<file path="src/rtl/controle_entrada_saida_pkg.sv">
// Shared command codes, FSM encoding and BCD helpers for the I/O controller.
package controle_entrada_saida_pkg;

  localparam logic [1:0] CMD_NENHUM = 2'b00;
  localparam logic [1:0] CMD_IN     = 2'b01;
  localparam logic [1:0] CMD_OUT    = 2'b10;

  localparam int unsigned MAX_DISPLAY = 999;
  localparam int unsigned BITS_BCD    = 10;

  typedef enum logic [2:0] {
    OCIOSO       = 3'd0,
    ESPERA_SOLTA = 3'd1,
    ESPERA_BOTAO = 3'd2,
    CONVERTE     = 3'd3,
    ATUALIZA     = 3'd4,
    LIBERA       = 3'd5
  } estado_t;

  // One double-dabble step: add 3 to every nibble >= 5, then shift in the next binary bit.
  function automatic logic [11:0] passo_dabble(input logic [11:0] acc, input logic bitEntrada);
    logic [11:0] ajustado;
    for (int i = 0; i < 3; i++) begin
      ajustado[i*4 +: 4] = (acc[i*4 +: 4] >= 4'd5) ? acc[i*4 +: 4] + 4'd3 : acc[i*4 +: 4];
    end
    return {ajustado[10:0], bitEntrada};
  endfunction

endpackage

</file>
<file path="src/rtl/controle_entrada_saida_conversor.sv">
// Serial double-dabble converter: start loads bin, then one step per cycle for BITS_BCD cycles.
module conversor_bcd_serial
  import controle_entrada_saida_pkg::*;
(
  input  logic                clock,
  input  logic                reset,
  input  logic                start,
  input  logic [BITS_BCD-1:0] bin,
  output logic                pronto,
  output logic [11:0]         bcd
);

  logic [BITS_BCD-1:0] desloc;
  logic [3:0]          cnt;
  logic                ocupado;

  // High during the cycle whose step is the last one, so the caller can leave on that edge.
  assign pronto = ocupado && (cnt == 4'(BITS_BCD - 1));

  always_ff @(posedge clock or negedge reset) begin
    if (!reset) begin
      desloc  <= '0;
      cnt     <= '0;
      ocupado <= 1'b0;
      bcd     <= '0;
    end else if (start) begin
      desloc  <= bin;
      cnt     <= '0;
      ocupado <= 1'b1;
      bcd     <= '0;
    end else if (ocupado) begin
      bcd    <= passo_dabble(bcd, desloc[BITS_BCD-1]);
      desloc <= {desloc[BITS_BCD-2:0], 1'b0};
      cnt    <= cnt + 4'd1;
      if (pronto) begin
        ocupado <= 1'b0;
      end
    end
  end

endmodule

</file>
<file path="src/rtl/controle_entrada_saida.sv">
// I/O controller: stalls the CPU for IN (button capture of switches) and OUT (BCD display update).
module controle_entrada_saida
  import controle_entrada_saida_pkg::*;
#(
  parameter int LARGURA_DADO   = 32,
  parameter int LARGURA_CHAVES = 4
) (
  input  logic                      clock,
  input  logic                      reset,
  input  logic [1:0]                entradaSaidaControl,
  input  logic [LARGURA_DADO-1:0]   dadosEscrita,
  input  logic [LARGURA_CHAVES-1:0] entradaDeDados,
  input  logic                      botaoIN,
  output logic [LARGURA_DADO-1:0]   DadosLidos,
  output logic                      pausa,
  output logic [3:0]                unidade,
  output logic [3:0]                dezena,
  output logic [3:0]                centena,
  output logic                      estouro,
  output estado_t                   estadoDebug
);

  estado_t             estado, proximo;
  logic                botaoAnt, sobe;
  logic                iniciaConv, capturaChaves, confirma, ocupa;
  logic                estouroPend;
  logic                convPronto;
  logic [11:0]         convBcd;
  logic [BITS_BCD-1:0] binEntrada;

  assign sobe        = botaoIN & ~botaoAnt;
  assign estadoDebug = estado;
  assign binEntrada  = (dadosEscrita > LARGURA_DADO'(MAX_DISPLAY)) ? BITS_BCD'(MAX_DISPLAY)
                                                                   : dadosEscrita[BITS_BCD-1:0];

  // Stall handshake: pausa is high from the cycle an IN/OUT command is seen until its result
  // is committed; the CPU holds the command while stalled and must drop it to 00/11 before the
  // next command is accepted, so a static command is serviced exactly once.
  assign pausa = reset & ocupa;

  conversor_bcd_serial u_conversor (
    .clock  (clock),
    .reset  (reset),
    .start  (iniciaConv),
    .bin    (binEntrada),
    .pronto (convPronto),
    .bcd    (convBcd)
  );

  always_ff @(posedge clock or negedge reset) begin
    if (!reset) begin
      estado <= OCIOSO;
    end else begin
      estado <= proximo;
    end
  end

  always_comb begin
    proximo       = estado;
    iniciaConv    = 1'b0;
    capturaChaves = 1'b0;
    confirma      = 1'b0;
    ocupa         = 1'b0;
    case (estado)
      OCIOSO: begin
        if (entradaSaidaControl == CMD_IN) begin
          ocupa   = 1'b1;
          proximo = ESPERA_SOLTA;
        end else if (entradaSaidaControl == CMD_OUT) begin
          ocupa      = 1'b1;
          iniciaConv = 1'b1;
          proximo    = CONVERTE;
        end
      end
      ESPERA_SOLTA: begin
        ocupa = 1'b1;
        if (!botaoIN) proximo = ESPERA_BOTAO;
      end
      ESPERA_BOTAO: begin
        ocupa = 1'b1;
        if (sobe) begin
          capturaChaves = 1'b1;
          proximo       = LIBERA;
        end
      end
      CONVERTE: begin
        ocupa = 1'b1;
        if (convPronto) proximo = ATUALIZA;
      end
      ATUALIZA: begin
        ocupa    = 1'b1;
        confirma = 1'b1;
        proximo  = LIBERA;
      end
      LIBERA: begin
        if (entradaSaidaControl != CMD_IN && entradaSaidaControl != CMD_OUT) proximo = OCIOSO;
      end
      default: proximo = OCIOSO;
    endcase
  end

  always_ff @(posedge clock or negedge reset) begin
    if (!reset) begin
      botaoAnt    <= 1'b0;
      DadosLidos  <= '0;
      estouroPend <= 1'b0;
      unidade     <= '0;
      dezena      <= '0;
      centena     <= '0;
      estouro     <= 1'b0;
    end else begin
      botaoAnt <= botaoIN;
      if (iniciaConv) begin
        estouroPend <= (dadosEscrita > LARGURA_DADO'(MAX_DISPLAY));
      end
      if (capturaChaves) begin
        DadosLidos <= {{(LARGURA_DADO-LARGURA_CHAVES){1'b0}}, entradaDeDados};
      end
      // Digits and overflow change together so the display never shows a half-converted value.
      if (confirma) begin
        unidade <= convBcd[3:0];
        dezena  <= convBcd[7:4];
        centena <= convBcd[11:8];
        estouro <= estouroPend;
      end
    end
  end

endmodule

</file>
<file path="config.mk">
export PLATFORM = asap7
export DESIGN_NAME = controle_entrada_saida
export DESIGN_NICKNAME = d
export VERILOG_FILES = /design/src/rtl/controle_entrada_saida_pkg.sv /design/src/rtl/controle_entrada_saida_conversor.sv /design/src/rtl/controle_entrada_saida.sv
export SDC_FILE = /design/constraint.sdc
export NUM_CORES = 1
export LEC_CHECK = 0
export BUFFER_PORTS_ARGS = -buffer_cell BUFx2_ASAP7_75t_R
export CAP_MARGIN = 10
export CORE_MARGIN = 1
export CORE_UTILIZATION = 35
export CORNER = TC
export DETAILED_ROUTE_END_ITERATION = 12
export SKIP_CTS_REPAIR_TIMING = 1
export SYNTH_ARGS = -nofsm -noshare
export SYNTH_HDL_FRONTEND = slang
export SYNTH_SLANG_ARGS = --single-unit
</file>
<file path="constraint.sdc">
# times in ps, capacitances in fF
create_clock -name clock -period 390 [get_ports clock]
set_clock_uncertainty 10 [all_clocks]
set_input_delay 78 -clock clock [delete_from_list [all_inputs] [get_ports clock]]
set_output_delay 78 -clock clock [all_outputs]
set_load 0.5 [all_outputs]
</file>
==> results of run 1 <==
## worst max-delay path: cells and delay by family (launching register included)
family                 cells  cell delay (ps)
buffers and inverters      1               27
and+or+nand+nor            1               63
AOI/OAI and AO/OA          1               18
DFF                        1              108
## kinds of logic (layout without fill, tap and decap cells)
family / count (synthesis) / in the layout / synth area share, %
AO/OA/AOI/OAI: 78 / 78 / 21.5
XOR/XNOR: 5 / 5 / 1.96
buffers and inverters: 83 / 112 / 12.5
flip-flops: 49 / 49 / 45.5
other: 2 / 77 / 0.214
AND/OR/NAND/NOR: 82 / 82 / 18.4
## synth_stat cells (all sizes together), types with 3 or more instances
| master | count |
|---|---|
| AND2 | 20 |
| AND3 | 4 |
| AND4 | 4 |
| AO21 | 22 |
| AO32 | 3 |
| AOI211 | 4 |
| BUF | 44 |
| DFFASRHQN | 49 |
| INV | 39 |
| NAND2 | 23 |
| NOR2 | 4 |
| OA21 | 25 |
| OA211 | 7 |
| OA22 | 6 |
| OAI22 | 5 |
| OR3 | 14 |
| OR4 | 6 |
| OR5 | 3 |
| XNOR2 | 3 |
## per-stage QoR
| stage | cells | hold WS, ps | power, mW | instance area [um2] | util, % |
|---|---|---|---|---|---|
| floorplan | 374 | 46.8 | 0.673 | 44.1 | - |
| global placement | 473 | 62.6 | 0.733 | 47.8 | 42.3 |
| detailed placement | 473 | 62.3 | 0.737 | 47.8 | 42.3 |
| CTS | 481 | 8.45 | 0.831 | 48.8 | 43.2 |
| global route | 481 | 6.91 | 0.860 | 48.8 | 43.2 |
| finish | 481 | 9.54 | 0.825 | 48.8 | 43.2 |
## worst paths after layout
kind	from	slack, ps	cells past startpoint	endpoint
min in group asynchronous	reset	45	2	u_conversor.desloc[0]
min reg2reg	u_conversor.desloc[2]	58	2	u_conversor.desloc[3]
min	botaoIN	10	1	botaoAnt
max in group asynchronous	reset	284	2	u_conversor.bcd[6]
max reg2reg	estadoDebug[1]	75	4	estadoDebug[2]
max	estadoDebug[2]	26	3	pausa
## cell type report
class / instances / area, um2 / share of cell area (%)
sequential: 49 / 18.6 / 38.0
multi-input combinational: 165 / 17.1 / 35.0
timing repair buffer: 65 / 4.80 / 9.82
tie: 77 / 3.37 / 6.90
tap: 78 / 2.27 / 4.66
inverter: 39 / 1.71 / 3.49
clock buffer: 7 / 0.919 / 1.88
clock inverter: 1 / 0.0875 / 0.179
## registers in the layout, indices dropped and copies added (netlist names)
name                 cells
DadosLidos               4
botaoAnt                 1
centena                  4
dezena                   4
estadoDebug              3
estouro                  1
estouroPend              1
u_conversor.bcd         12
u_conversor.cnt          4
u_conversor.desloc      10
u_conversor.ocupado      1
unidade                  4
## per-layer routing
layer | vias up | global-route usage (%) | wire length (um)
M5 | 0 | 2.01 | 34
M3 | 166 | 12.4 | 397
M2 | 1578 | 11.9 | 287
M4 | 47 | 2.70 | 76
M1 | 1103 | - | -
M7 | - | 0 | 0
M6 | 0 | 0 | 0
## where the power goes
part	internal [mW]	leakage, nW	switching, mW
Combinational	0.231	20.0	0.172
Sequential	0.254	8.87	0.0735
Clock	0.0460	1.31	0.0492
Total	0.531	30.2	0.294
==> metrics, run 1 <==
first-pass GRT wire length=1280 um; Synth Flop Type=DFFASRHQNx1; # port buffers=61; Fmax=between 2000 and 3000 MHz; Residual DRC=0; Max stage delay on crit path=108 ps; RSZ-0062 raised after global routing=no; Pwr Density=16900 nW/um2; Via Count=2894; worst-path cell chain=AND4x1, AOI211x1, BUFx2; H-tree levels=2; Mapped Area=40.9 um2; DP HPWL=595 um; critical path type=flop to output pin; YS warnings=1; Max-cap violations=0; floorplan core area=113 um2; worst-path fanout max=15; final period utilization=between 90% and 100%; top cells by area, synth=DFFASRHQNx1 45%, BUFx2 7.1%, OA21x2 6.2%; FILL cells=628; minimum clock period=364 ps; TritonCTS clock tree=done; GRT overflow=0; Post-Synthesis Cells=between 200 and 300; Clk Latency, worst-skew pair=between 50 and 60 ps; Inserted Clock Buffers=5; clock buffer depth=2; die area=164 um2; Yosys top cell area share=between 40% and 50%; RePlAce Congestion=0.542; share of layout cells above drive strength 1=34.5%; Synth area leader=DFFASRHQNx1; via count of the first global-routing pass=2797; Rel. slew slack=50.8%; status=finished, final reports clean; # IOs=90; Area Overhead vs Synth=19.5%; DR vias/cell=between 6 and 7; antenna viol nets, final=0; initial core utilization=36.1%; sequential-to-total area share from yosys stat=45.5%; Synth Area per Inst=0.137 um2; Hold Path Class=input pin to flop; WL/cell=1.65 um; Distinct cells, synth=33; arrival time worst endpoint=276 ps; GRT Resource Usage Total=5.93%; row count=39; ant diodes=0; largest net degree at the start of global routing=50; first drt pass iteration count=4; Peak VDD IR=4350 uV; pre-CTS setup slack=about 80 ps; WP data required=302 ps; Final nets=443; Post-synth ARST share=100%; number of synthesized register bits=49; root buffer cell=BUFx4; Final Hold Fails=0; CP Launch Type=flop; final wirelength=approximately 800 um; Slew Limit Fails=0; Worst-path clk slew=28 ps; Crit. End Element=output pin; chip width=roughly 13 um; Pleak=between 30 and 40 nW; DR iter-0 viols=48; setup ws final=26.4 ps; Setup TNS=0 ps; Crit-path slowest cell=DFFASRHQNx1; most frequent cells in the layout=61 x BUFx2, 49 x DFFASRHQNx1, 49 x TIEHIx1; # setup viols final=0; Die Ht=12.8 um; most common cell after layout, fill and taps aside=BUFx2; total clock sinks=49; worst-margin pin slew=157 ps
(Power assumes the default switching activity.)
==> inputs of run 2 (changes only) <==
--- a/config.mk
+++ b/config.mk
@@ -5,12 +5,12 @@
 export SDC_FILE = /design/constraint.sdc
 export NUM_CORES = 1
 export LEC_CHECK = 0
-export BUFFER_PORTS_ARGS = -buffer_cell BUFx2_ASAP7_75t_R
 export CAP_MARGIN = 10
 export CORE_MARGIN = 1
-export CORE_UTILIZATION = 35
+export CORE_UTILIZATION = 45
 export CORNER = TC
 export DETAILED_ROUTE_END_ITERATION = 12
+export DONT_BUFFER_PORTS = 1
 export SKIP_CTS_REPAIR_TIMING = 1
 export SYNTH_ARGS = -nofsm -noshare
 export SYNTH_HDL_FRONTEND = slang
==> run 2 against run 1 <==
Effect of this change: final area fell by 11%; via count fell by 9.4%; first-iteration DRC count rose by 35%; non-clock buffer count fell by 61; core utilization rose by 7.2 points; sequential power fell by 2%; final cell count fell by 15%; sequential share of layout area rose by 4.5 points; critical endpoint unchanged; highest routed layer unchanged.
==> metrics, run 2 (same netlist as run 1, synthesis figures left out) <==
status=finished, final reports clean; most frequent cells in the layout=49 x DFFASRHQNx1, 49 x TIEHIx1, 39 x INVx1; cell internal pwr=0.477 mW; first-pass GRT wire length=1190 um; Pwr Density=17300 nW/um2; Area Overhead vs Synth=6.88%; # IOs=90; Rel. slew slack=27.1%; Max-cap violations=0; largest net degree at the start of global routing=51; Top Registers=u_conversor.bcd x12, u_conversor.desloc x10; initial core utilization=47.1%; final wirelength=735 um; final period utilization=88.3%; critical path type=flop to output pin; Fmax=2900 MHz; # setup viols final=0; Worst-path clk slew=44 ps; Hold Path Class=input pin to flop; DP HPWL=536 um; GRT Resource Usage Total=6.78%; Peak VDD IR=3610 uV; die area=~130 um2; Residual DRC=0; row count=34; reg2reg end=u_conversor.desloc[3]; worst-path fanout max=9; RePlAce Congestion=0.539; Switch Pwr=between 0.2 and 0.3 mW; power share of the combinational group=48.2%; clock buffer depth=2; hold_sp=botaoIN; Final Hold Fails=0; Final nets=382; Pleak=roughly 25 nW; Crit. End Element=output pin; switching share of total power=36.8%; worst-margin pin slew=233 ps; WL/cell=~1.8 um; Crit-path slowest cell=DFFASRHQNx1; via count of the first global-routing pass=2543; TritonCTS clock tree=done; DR vias/cell=6.41; family with the most delay on the worst path=flip-flops; minimum clock period=344 ps; Via Count=2622; Reg2Reg Setup Slack=79 ps; GRT overflow=0; Clk network pwr share=9.1%; antenna viol nets, final=0; WP data required=302 ps; Hold Path Stages=1; worst reg2reg startpoint=estadoDebug[2]; CP Launch Type=flop; worst-path cell chain=BUFx3, AND4x1, AOI211x1; max FFs per register=12; root buffer cell=BUFx2; Die Ht=~12 um; Clk Latency, worst-skew pair=between 50 and 60 ps; ant diodes=0; RSZ-0062 raised after global routing=no; hold path endpoint=botaoAnt; Setup TNS=0 ps; R2R cell count=4; share of layout cells above drive strength 1=22.6%; Inserted Clock Buffers=5; H-tree levels=2; Seq pwr share=42.7%; chip width=11.5 um; DR iter-0 viols=65; total clock sinks=49; # port buffers=0; buffer and inverter count on the worst path=1; Max stage delay on crit path=92 ps; most flop-heavy register=u_conversor.bcd; floorplan core area=a little under 90 um2; Total Power=~0.76 mW; Slew Limit Fails=0; arrival time worst endpoint=256 ps; first drt pass iteration count=2
run 2: changes by cell type in the layout (fill, tap and decap cells not counted), sizes merged:
cell	before	now
INV	40	39
BUF	72	11
run 2: stage by stage:
stage | hold WS [ps] | instances | util [%] | worst slack [ps] | instance area [um2]
global placement | 47.7 | 400 | 49.5 | 93.5 | 42.9
global route | 0.975 | 409 | 50.4 | 34.6 | 43.7
floorplan | 46.8 | 374 | - | 96.7 | 44.1
finish | 4.85 | 409 | 50.4 | 45.5 | 43.7
CTS | -21.3 | 407 | 50.2 | 46.3 | 43.5
detailed placement | 47.8 | 400 | 49.5 | 90.8 | 42.9
run 2: worst max-delay path by stage:
stage	to	slack, ps	from	cells after the start
after detailed placement	u_conversor.desloc[8]	91	estadoDebug[2]	4
after global routing	pausa	35	estadoDebug[2]	3
after CTS	pausa	46	estadoDebug[2]	3
after floorplan	u_conversor.desloc[3]	97	dadosEscrita[26]	6
final	pausa	46	estadoDebug[2]	3
after global placement	u_conversor.desloc[5]	93	estadoDebug[2]	4
run 2: final cells by class:
cell class              instances  area, um2
inverters                      39       1.71
well taps                      68       1.98
multi-input cells             165       17.1
tie cells                      77       3.37
fillers                       481       43.1
flip-flops and latches         49       18.6
clock buffers                   7      0.612
repair buffers                  4      0.321
run 2: power groups by stage:
| stage | clock network, mW | logic, mW | registers [mW] |
|---|---|---|---|
| final | 0.0686 | 0.364 | 0.322 |
| after global routing | 0.0733 | 0.386 | 0.328 |
| after CTS | 0.0699 | 0.363 | 0.322 |
| after detailed placement | 0 | 0.363 | 0.328 |
| after global placement | 0 | 0.360 | 0.328 |
| after floorplan | 0 | 0.374 | 0.300 |
run 2: metal layers:
metal | GRT usage, % | up-vias | wire (um)
M4 | 3.74 | 48 | 88
M2 | 14.9 | 1434 | 278
M7 | 0 | - | 0
M6 | 0 | 0 | 0
M1 | - | 980 | -
M5 | 1.82 | 0 | 34
M3 | 12.9 | 160 | 333
==> inputs of run 3 (changes only) <==
--- a/config.mk
+++ b/config.mk
@@ -7,10 +7,13 @@
 export LEC_CHECK = 0
 export CAP_MARGIN = 10
 export CORE_MARGIN = 1
-export CORE_UTILIZATION = 45
+export CORE_UTILIZATION = 55
 export CORNER = TC
 export DETAILED_ROUTE_END_ITERATION = 12
 export DONT_BUFFER_PORTS = 1
+export GPL_ROUTABILITY_DRIVEN = 0
+export MAX_ROUTING_LAYER = M5
+export PLACE_DENSITY = 0.73
 export SKIP_CTS_REPAIR_TIMING = 1
 export SYNTH_ARGS = -nofsm -noshare
 export SYNTH_HDL_FRONTEND = slang
==> run 3 against run 2 <==
Effect of this change: final area down 0.43%; clock power down 5.5%; register-to-register slack gained 5 ps; sequential power hardly changed; power shrank 0.59%; core utilization rose by 10 points; routed wire length fell by 6.0%; sequential share of layout area is 0.19 points higher; first-iteration DRC count fell by 7.7%; critical path depth shrank 1; die area shrank 15%; critical path type unchanged.
==> metrics, run 3 (same netlist as run 1, synthesis figures left out) <==
Pleak=25.1 nW; arrival time worst endpoint=233 ps; DP HPWL=510 um; Seq pwr share=42.5%; root buffer cell=BUFx2; first-pass GRT wire length=~1100 um; Area Overhead vs Synth=6.42%; first drt pass iteration count=3; Top Registers=u_conversor.bcd x12, u_conversor.desloc x10; DR iter-0 viols=60; Clk Latency, worst-skew pair=between 50 and 60 ps; final period utilization=82.2%; Peak VDD IR=4130 uV; CP Launch Type=flop; # IOs=90; Max-cap violations=0; clock buffer depth=2; Worst-path clk slew=around 43 ps; Rel. slew slack=33.3%; die area=approximately 110 um2; RSZ-0062 raised after global routing=no; power share of the combinational group=48.8%; FILL cells=380; Crit. End Element=output pin; DRT M2 WL=255 um; # setup viols final=0; Final Hold Fails=0; switching share of total power=a little under two fifths; H-tree levels=2; Hold Path Class=input pin to flop; GRT Resource Usage Total=under 10%; DR vias/cell=6.46; Clk network pwr share=8.6%; top routing layer in use=M5; pre-CTS setup slack=89.5 ps; routed wire length on M4=between 80 and 90 um; initial core utilization=56.9%; cell internal pwr=0.472 mW; ant diodes=0; Setup TNS=0 ps; chip width=10.6 um; Placed Cells=394; Final nets=~380; minimum clock period=320 ps; Fmax=3120 MHz; Switch Pwr=roughly 0.28 mW; WL M3=314 um; post-route non-filler standard cell count=404; critical path type=flop to output pin; WL/cell=about 1.7 um; total clock sinks=49; status=finished, final reports clean; Pwr Density=17300 nW/um2; WP data required=302 ps; largest net degree at the start of global routing=51; Inserted Clock Buffers=5; Slew Limit Fails=0; Via Count=2608; worst-margin pin slew=213 ps; most flop-heavy register=u_conversor.bcd; Residual DRC=0; max FFs per register=12; final wirelength=approximately 690 um; TritonCTS clock tree=done; floorplan core area=approximately 70 um2; setup ws final=69.5 ps; # port buffers=0; Die Ht=10.6 um; worst-path fanout max=11; antenna viol nets, final=0; share of layout cells above drive strength 1=a little under a quarter; row count=31; via count of the first global-routing pass=between 2000 and 2500; most frequent cells in the layout=49 x DFFASRHQNx1, 49 x TIEHIx1, 39 x INVx1; GRT overflow=0
-- run 3: layout make-up --
class                           count  area (um2)  share of cell area [%]
Inverter                           39        1.71                    3.92
Clock inverter                      1      0.0875                   0.201
Multi-Input combinational cell    165        17.1                    39.4
Timing Repair Buffer                4       0.321                   0.738
Clock buffer                        7       0.510                    1.17
Sequential cell                    49        18.6                    42.7
Tap cell                           62        1.81                    4.16
Tie cell                           77        3.37                    7.74
-- run 3: path summary, 6_finish.rpt --
path	from	to	slack, ps	cells past startpoint
setup / recovery	estadoDebug[1]	pausa	70	2
setup reg to reg	estadoDebug[1]	unidade[2]	84	4
max in group asynchronous	reset	u_conversor.bcd[2]	278	1
hold reg to reg	centena[0]	centena[0]	60	2
hold / removal	botaoIN	botaoAnt	4	1
min in group asynchronous	reset	DadosLidos[3]	45	1
-- run 3: power by group through the flow --
stage | combinational, mW | sequential, mW | clock, mW
2_1_floorplan | 0.374 | 0.300 | 0
3_3_place_gp | 0.360 | 0.324 | 0
3_5_place_dp | 0.364 | 0.325 | 0
4_1_cts | 0.366 | 0.319 | 0.0662
5_1_grt | 0.387 | 0.325 | 0.0700
6_report | 0.367 | 0.319 | 0.0648
-- run 3: per-layer routing --
layer	up-vias	GRT usage, %
M5	0	2.19
M4	40	2.79
M3	197	14.9
M1	981	-
M6	0	-
M2	1390	17.2
M7	-	-
-- run 3: stage by stage --
step	hold WS (ps)	utilization (%)	instance area [um2]	power (mW)
after floorplan	46.8	-	44.1	0.673
after global placement	47.6	59.5	42.7	0.684
after detailed placement	47.7	59.5	42.7	0.689
after CTS	-21.5	60.3	43.3	0.751
after global routing	0.249	60.5	43.5	0.781
final	4.26	60.5	43.5	0.751
-- run 3: critical path: stages, from the launching register on --
cell and delay [ps]:
DFFASRHQNx1 83, NAND2x1 56, AOI211x1 37
